[config.mk]
export PLATFORM = asap7
export DESIGN_NAME = bin_to_bcd_seq
export DESIGN_NICKNAME = d
export VERILOG_FILES = /design/src/rtl/bin_to_bcd_seq.sv
export SDC_FILE = /design/constraint.sdc
export NUM_CORES = 1
export LEC_CHECK = 0
export ABC_CLOCK_PERIOD_IN_PS = 185
export BUFFER_PORTS_ARGS = -buffer_cell BUFx2_ASAP7_75t_R
export CORE_UTILIZATION = 37
export CORNER = BC
export CTS_BUF_LIST = BUFx2_ASAP7_75t_R BUFx4_ASAP7_75t_R BUFx8_ASAP7_75t_R
export DETAILED_ROUTE_END_ITERATION = 16
export GPL_ROUTABILITY_DRIVEN = 1
export GPL_TIMING_DRIVEN = 1
export PLACE_DENSITY_LB_ADDON = 0.05
export SYNTH_ARGS = -nofsm -noshare
export SYNTH_HDL_FRONTEND = slang
export SYNTH_SLANG_ARGS = --single-unit
[constraint.sdc]
# times in ps, capacitances in fF
create_clock -name clk -period 185 [get_ports clk]
set_clock_uncertainty 20 [all_clocks]
set_input_delay 18.5 -clock clk [delete_from_list [all_inputs] [get_ports clk]]
set_output_delay 18.5 -clock clk [all_outputs]
set_load 0.5 [all_outputs]
[src/rtl/bin_to_bcd_seq.sv]
// bin_to_bcd_seq: sequential shift-and-add-3 binary to packed BCD converter, one shift per cycle
// Ports:
//   clk       rising-edge clock
//   reset     asynchronous active-low reset
//   enable    1 = advance, 0 = freeze every register
//   start     begin a conversion of binary (sampled only while idle)
//   binary    BIN_W-bit value captured on an accepted start
//   busy      high while shifting
//   done      one-cycle pulse when bcd/overflow are updated
//   overflow  last value exceeded 10^DIGITS-1
//   bcd       packed BCD result, digit 0 (ones) in bcd[3:0]
module bin_to_bcd_seq #(
  parameter int BIN_W  = 8,
  parameter int DIGITS = 3
) (
  input  logic                  clk,
  input  logic                  reset,
  input  logic                  enable,
  input  logic                  start,
  input  logic [BIN_W-1:0]      binary,
  output logic                  busy,
  output logic                  done,
  output logic                  overflow,
  output logic [4*DIGITS-1:0]   bcd
);
  localparam int BW = 4*DIGITS;
  localparam int CW = $clog2(BIN_W+1);
  localparam logic [CW-1:0] LAST = CW'(BIN_W-1);
  typedef enum logic {IDLE, SHIFT} state_t;
  state_t state;
  logic [BIN_W-1:0] sreg;
  logic [BW-1:0] scratch, adj, nxt;
  logic ovf_acc, ovf_nxt;
  logic [CW-1:0] count;
  for (genvar i = 0; i < DIGITS; i++) begin : g_adj
    assign adj[4*i +: 4] = (scratch[4*i +: 4] >= 4'd5) ? scratch[4*i +: 4] + 4'd3 : scratch[4*i +: 4];
  end
  // A set bit leaving the top nibble means the value needs more digits than we have.
  assign nxt     = {adj[BW-2:0], sreg[BIN_W-1]};
  assign ovf_nxt = ovf_acc | adj[BW-1];
  always_ff @(posedge clk or negedge reset)
    if (!reset) begin
      state    <= IDLE;
      sreg     <= '0;
      scratch  <= '0;
      ovf_acc  <= 1'b0;
      count    <= '0;
      busy     <= 1'b0;
      done     <= 1'b0;
      overflow <= 1'b0;
      bcd      <= '0;
    end else if (enable) begin
      done <= 1'b0;
      if (state == IDLE) begin
        if (start) begin
          state   <= SHIFT;
          busy    <= 1'b1;
          sreg    <= binary;
          scratch <= '0;
          ovf_acc <= 1'b0;
          count   <= '0;
        end
      end else begin
        sreg    <= sreg << 1;
        scratch <= nxt;
        ovf_acc <= ovf_nxt;
        count   <= count + 1'b1;
        if (count == LAST) begin
          state    <= IDLE;
          busy     <= 1'b0;
          done     <= 1'b1;
          overflow <= ovf_nxt;
          bcd      <= ovf_nxt ? {DIGITS{4'h9}} : nxt;
        end
      end
    end
endmodule

==> results of run 1 <==
-- cell families after synthesis --
logic type                after synthesis
buffers and inverters                  50
other                                   1
xor gates and xnor gates                3
DFF                                    41
and+or+nand+nor                        51
AOI/OAI and AO/OA                      71
-- flip-flops by register name, indices dropped and copies added, names as in the netlist --
register and count:
overflow 1, ovf_acc 1, done 1, state 1, bcd 12, count 4
busy 1, sreg 8, scratch 12
-- layout by cell type, fill, tap and decap left out, drive strengths merged --
master / Yosys / routed
XNOR2: 3 / 3
AO22: 5 / 5
OR3: 5 / 5
AND4: 2 / 2
AO31: 2 / 2
AND3: 10 / 10
OA211: 4 / 4
BUF: 17 / 92
NOR2: 6 / 6
AND5: 1 / 1
AO32: 4 / 4
OA21: 6 / 6
NAND2: 11 / 11
OAI21: 10 / 10
OAI22: 6 / 6
AOI21: 4 / 4
AND2: 9 / 9
TIEHI: 1 / 41
OR2: 3 / 3
OR4: 2 / 2
DFFASRHQN: 41 / 41
INV: 33 / 36
NAND3: 2 / 2
AO21: 18 / 18
AOI22: 12 / 12
-- timing repair --
action	in CTS	in global routing
setup buffers	4	10
endpoints found under the hold margin	58	0
pin swaps	1	1
hold buffers	22	0
cloned	0	1
gates resized for setup	3	0
endpoints found under the setup margin	18	15
-- power by group through the flow --
stage                     clock network, uW  logic (uW)  registers (uW)
final                                   158        1020             656
after detailed placement                  0         936             667
after CTS                               166         982             656
after floorplan                           0         743             661
after global placement                    0         936             666
after global routing                    172        1080             667
-- worst paths after layout --
path / start / to / cells past startpoint
setup / recovery: count[0]$_DFFE_PN0P_ / bcd[6]$_DFFE_PN0P_ / 5
max in group asynchronous: reset / bcd[7]$_DFFE_PN0P_ / 3
hold / removal: reset / busy$_DFFE_PN0P_ / 3
min in group clk: binary[0] / sreg[0]$_DFFE_PN0P_ / 5
hold reg to reg: bcd[7]$_DFFE_PN0P_ / bcd[7]$_DFFE_PN0P_ / 1
setup reg to reg: count[0]$_DFFE_PN0P_ / bcd[6]$_DFFE_PN0P_ / 5
-- layout make-up --
cell class	instances	area (um2)
Multi-Input combinational cell	125	14.0
Tap cell	68	1.98
Tie cell	41	1.79
Fill cell	478	42.6
Inverter	33	1.46
Clock buffer	5	0.365
Timing Repair Buffer	87	7.36
Clock inverter	3	0.204
Sequential cell	41	15.5
-- critical path: stages (launching register included) --
cell and delay (ps):
DFFASRHQNx1 55, OR3x1 27, OR4x1 26, BUFx6f 18
AOI21x1 11, AO22x2 17
-- per-stage QoR --
stage / std cells / util [%] / cell area [um2] / setup WS, ps
after detailed placement: 358 / 45.5 / 38.8 / 0.332
after CTS: 392 / 48.8 / 41.6 / -3.98
after floorplan: 257 / - / 34.2 / -1.49
after global routing: 403 / 50.0 / 42.7 / -11.1
final: 403 / 50.0 / 42.7 / -5.14
after global placement: 358 / 45.5 / 38.8 / 1.58
-- per-layer routing --
layer	vias to the layer above	wire (um)	global-route usage, %
M7	-	0	0
M1	928	-	-
M5	0	18	1.72
M3	66	306	12.7
M6	0	0	0
M2	1292	253	14.5
M4	20	33	2.14
==> impl_results.md, run 1 <==
* ANT cells at 0
* DR vias/cell at between 5 and 6
* Simple-Gate Fraction of Synth Area at around 15%
* Reg power frac at about 36%
* Die X at between 10 and 15 um
* GRT Util Overall at between 6 and 7%
* Worst slew margin at between 50% and 60%
* Starting Density at a little under two fifths
* DRC Markers at 0
* Final setup violation count at 10
* Largest net degree at the start of global routing at 42
* Core box area at ~85 um2
* Worst vdd ir at 7170 uV
* Status: finished, violations left
* DP HPWL at about 420 um
* Adder-cell area share of the yosys netlist at 0%
* Area Growth Syn to Fin at 31.8%
* I/O pin count at 27
* Net Switching at 725 uW
* Synthesized cell area at roughly 32 um2
* PwrDens at 43,000 mW/mm2
* Wire per inst at about 1.5 um
* TritonRoute pass-1 iters at 3
* Tot Pwr at roughly 1800 uW
* Final GP Congestion at about 0.53
* Switching power share of the total at between 30% and 40%
* CTS tree: built
* Ys flop type: DFFASRHQNx1
* Post-synth top area share at 48.0%
* First-pass GRT wire length at 1.03 mm
* Clk pwr share at under 10%
* Setup crit start kind: flip-flop
* Share of cells above drive strength 1 at between 30% and 40%
* Tcrit/Tclk final at 103%
* Compound-gate portion of the synthesized area at a little over a quarter
* Total number of vias at between 2,000 and 2,500
* Grt total ovfl at 0
* Die height at roughly 11 um
* R2r setup slk at -5 ps
* Type of the worst min-delay path: input pin to async pin
* Yosys Warn Count at 1
* H-tree Lvls at 2
* Final Slew Violations at 0
* Asr flop ratio synth at 100%
* Port bufs at 26
* Area leader, netlist: DFFASRHQNx1
* Final setup margin at -5.14 ps
* Final wirelength at about 610 um
* Max Cap Viol at 0
* Leakage power at 0.0213 uW
* # nets final at ~350
* Combinational share of power at ~56%
* Setup Total Neg Slack at -37.3 ps
* Final critical-path required period at between 150 and 200 ps
* Clk Latency, worst-skew pair at just over 40 ps
* Internal at between 1000 and 1500 uW
* Clk pin slew, worst setup/hold paths at 27 ps
* Required time worst endpoint at around 190 ps
* Kind of critical path: flip-flop to flip-flop
* TritonCTS buffer count at 5
* XOR/XNOR Fraction of Synth Area at 1.49%
* Antenna-violating nets left at 0
* CP Data Arrival Time at roughly 200 ps
* Seq cells post-synth at between 40 and 50
* Sequential fraction of the synthesis area at 48.0%
* Post-Syn Instances at 217
* Least-Margin Pin Slew at between 100 and 150 ps
* Yosys cell types at 29
* Synth top area cells: DFFASRHQNx1, AOI22x1, AO21x1, INVx1, OAI21x1
* Violated checks: setup timing
* Fin. Hold Viols at 0
* Unrepaired setup endpoints after global routing: yes
* Worst hold slack at 1.74 ps
* Drt initial violations at 33
* Cell Rows at 34
* Most common cell in the netlist: DFFASRHQNx1
* Die area at approximately 130 um2
* Avg Cell Area, Syn at about 0.15 um2
* Critical path fanouts, max at 13
* Commonest cells in the netlist: DFFASRHQNx1, INVx1, AO21x1, AOI22x1
* Crit end category: flip-flop
* Highest clock rate at 5.26 GHz
* Main combinational cell family by area after synthesis: compound AO/OA/AOI/OAI gates
* CTS root buffer: BUFx2
* Clock Path Buffers at 2
* Vias in the first global route at between 2,000 and 2,500
* # clock sinks at 41
Note: power is estimated with default switching activity, not from simulation.
==> inputs of run 2 (changes only) <==
--- a/config.mk
+++ b/config.mk
@@ -7,13 +7,15 @@
 export LEC_CHECK = 0
 export ABC_CLOCK_PERIOD_IN_PS = 185
 export BUFFER_PORTS_ARGS = -buffer_cell BUFx2_ASAP7_75t_R
+export CELL_PAD_IN_SITES_DETAIL_PLACEMENT = 1
+export CELL_PAD_IN_SITES_GLOBAL_PLACEMENT = 1
 export CORE_UTILIZATION = 37
 export CORNER = BC
 export CTS_BUF_LIST = BUFx2_ASAP7_75t_R BUFx4_ASAP7_75t_R BUFx8_ASAP7_75t_R
 export DETAILED_ROUTE_END_ITERATION = 16
 export GPL_ROUTABILITY_DRIVEN = 1
 export GPL_TIMING_DRIVEN = 1
-export PLACE_DENSITY_LB_ADDON = 0.05
+export PLACE_DENSITY = 0.76
 export SYNTH_ARGS = -nofsm -noshare
 export SYNTH_HDL_FRONTEND = slang
 export SYNTH_SLANG_ARGS = --single-unit
==> impl_results.md, run 2 (synthesis gave the netlist of run 1 again) <==
* Status: finished, violations left
* Violated checks: hold timing, setup timing
* Vias in the first global route at 2,358 (+8.8%)
* Cell Rows at 34 (unchanged)
* Drt initial violations at 80 (+140%)
* Final Slew Violations at 0 (unchanged)
* Reg power frac at 34.4% (-1.4 points)
* DP HPWL at 460 um (+8.9%)
* Tcrit/Tclk final at 103% (+0.21 points)
* # clock sinks at 41 (unchanged)
* Critical Path Stages at 5 (unchanged)
* Starting Density at 38.0% (unchanged)
* H-tree Lvls at 2 (unchanged)
* Final setup violation count at 10 (unchanged)
* # nets final at 350 (+1.2%)
* Total number of vias at 2,383 (+3.3%)
* CTS root buffer: BUFx2
* Largest net degree at the start of global routing at 42 (unchanged)
* DRC Markers at 0 (unchanged)
* Post-Layout Cell Count at 407 (+0.99%)
* Required time worst endpoint at 192 ps (about the same)
* Grt total ovfl at 0 (unchanged)
* Net Switching at 749 uW (+3.3%)
* DR WL M4 at 58 um (+76%)
* Share of cells above drive strength 1 at 38.3% (+0.14 points)
* Critical-path cell list: OR3x1 -> OR4x1 -> BUFx6f -> AND2x2 -> AOI21x1
* Die height at 11.4 um (unchanged)
* Wire length on M2 at 245 um (-3.2%)
* Critical path fanouts, max at 6 (-7)
* Final setup margin at -5.52 ps (-0.381 ps)
* Clk pin slew, worst setup/hold paths at 31 ps (+3 ps)
* Die X at 11.4 um (unchanged)
* CP endpoint: overflow$_DFFE_PN0P_
* R2r setup slk at -6 ps (about the same)
* Pre-CTS WS at -2.15 ps (-2.49 ps)
* DR vias/cell at 5.86 (+2.3%)
* Crit end category: flip-flop
* Die area at 129 um2 (unchanged)
* Most common cell after layout, fill and taps aside: BUFx2
* Final GP Congestion at 0.530 (-0.36%)
* Setup crit start kind: flip-flop
* CP Data Arrival Time at 198 ps (about the same)
* WL M3 at 363 um (+19%)
* Combinational share of power at 55.8% (+0.2 points)
* WP buf/inv at 1 (unchanged)
* Switching power share of the total at 39.4% (-0.12 points)
* ANT cells at 0 (unchanged)
* Type of the worst min-delay path: input pin to async pin
* Worst slew margin at 55.1% (-1.5 points)
* Port bufs at 26 (unchanged)
* Wire per inst at 1.67 um (+10%)
* Antenna-violating nets left at 0 (unchanged)
* Setup Total Neg Slack at -36.1 ps (+1.21 ps)
* Area Growth Syn to Fin at 33.3%
* TritonRoute pass-1 iters at 2 (-1)
* Core box area at 85.3 um2 (unchanged)
* Worst vdd ir at 8600 uV (+20%)
* Leakage power at 0.0221 uW (+3.5%)
* CTS tree: built
* Largest regs: bcd: 12 flops, scratch: 12 flops, sreg: 8 flops
* R2r startpoint: count[1]$_DFFE_PN0P_
* R2R cell count at 5 (unchanged)
* Kind of critical path: flip-flop to flip-flop
* GRT Util Overall at 6.91% (+0.55 points)
* Filler cells at 595 (+24%)
* PwrDens at 44,000 mW/mm2 (+2.4%)
* Most frequent cells in the layout: BUFx2, DFFASRHQNx1, TIEHIx1
* Worst hold slack at -4.39 ps (-6.13 ps)
* Highest clock rate at 5.25 GHz (-0.20%)
* GRT M3 Usage at 15.0% (+2.3 points)
* CP delay by family, top: simple AND/OR/NAND/NOR gates
* Util after Layout at 50.6% (+0.56 points)
* Least-Margin Pin Slew at 144 ps (+4.66 ps)
* Unrepaired setup endpoints after global routing: yes
* Storage cell area at 15.5 um2 (unchanged)
* TritonCTS buffer count at 5 (unchanged)
* Multi-input logic area at 14.0 um2 (+0.42%)
* Final critical-path required period at 191 ps (+0.381 ps)
* First-pass GRT wire length at 1.11 mm (+7.9%)
* M2 usage at 14.4% (-0.17 points)
* CP max-delay cell: DFFASRHQNx1
* Clk pwr share at 9.8% (+1.2 points)
* Grt M4 use at 2.43% (+0.29 points)
* CP startpoint: count[1]$_DFFE_PN0P_
* Internal at 1150 uW (+3.8%)
* Max Cap Viol at 0 (unchanged)
* Clk Latency, worst-skew pair at 41 ps (about the same)
* Fin. Hold Viols at 5 (+5)
* R2r endpoint: overflow$_DFFE_PN0P_
* Placed insts at 360 (+0.56%)
* Final wirelength at 681 um (+11%)
* Gr busiest metal: M3
* I/O pin count at 27 (unchanged)
* CP peak stage delay at 50 ps (-4 ps)
* Clock Path Buffers at 2 (unchanged)
==> run 2: changes by cell type in the layout (fill, tap and decap cells not counted), moves of 2 or more <==
cell    before  now
AND2x2       9    7
AND2x4       0    2
BUFx3       30   36
INVx2        2    0
==> run 2: repair_timing <==
| item | in CTS | in global routing |
|---|---|---|
| hold buffers | 22 | 0 |
| pin swaps | 0 | 4 |
| endpoints found under the hold margin | 61 | 0 |
| cloned | 0 | 1 |
| setup endpoints to repair | 14 | 18 |
| setup buffers | 4 | 12 |
| gates resized for setup | 1 | 8 |
==> run 2: worst min path at each step <==
stage	slack, ps	to	start	depth (start not counted)
6_report	-4	bcd[1]$_DFFE_PN0P_	reset	3
5_1_grt	-0.3	bcd[1]$_DFFE_PN0P_	reset	3
4_1_cts	2	bcd[1]$_DFFE_PN0P_	reset	3
3_5_place_dp	16	sreg[0]$_DFFE_PN0P_	binary[0]	2
3_3_place_gp	16	sreg[0]$_DFFE_PN0P_	binary[0]	2
2_1_floorplan	-18	bcd[0]$_DFFE_PN0P_	reset	0
==> run 2: tightest hold or removal path, cell delays in order <==
cell	delay, ps
BUFx2	10
BUFx2	11
BUFx2	50
==> run 2: power by group through the flow <==
stage          registers (uW)  logic [uW]  clock network [uW]
3_5_place_dp              668         943                   0
3_3_place_gp              665         928                   0
2_1_floorplan             661         743                   0
5_1_grt                   664        1110                 201
4_1_cts                   655         990                 189
6_report                  653        1060                 186
==> run 2: stage by stage <==
step | cell area, um2 | total power [uW]
6_report | 43.1 | 1900
2_1_floorplan | 34.2 | 1400
3_5_place_dp | 38.9 | 1610
5_1_grt | 43.1 | 1980
3_3_place_gp | 38.9 | 1590
4_1_cts | 41.7 | 1830
==> run 2: layout make-up <==
type	count	area share, %
multi-input cells	125	32.5
clock inverters	2	0.372
inverters	33	3.35
clock buffers	6	1.25
tie cells	41	4.16
well taps	68	4.60
flip-flops and latches	41	36.0
repair buffers	91	17.8
==> run 2: per-layer routing <==
| layer | part of all wire, % | vias up |
|---|---|---|
| M1 | - | 936 |
| M2 | 36 | 1325 |
| M3 | 53 | 107 |
| M4 | 8.5 | 15 |
| M5 | 1.9 | 0 |
| M6 | 0 | 0 |
| M7 | 0 | - |
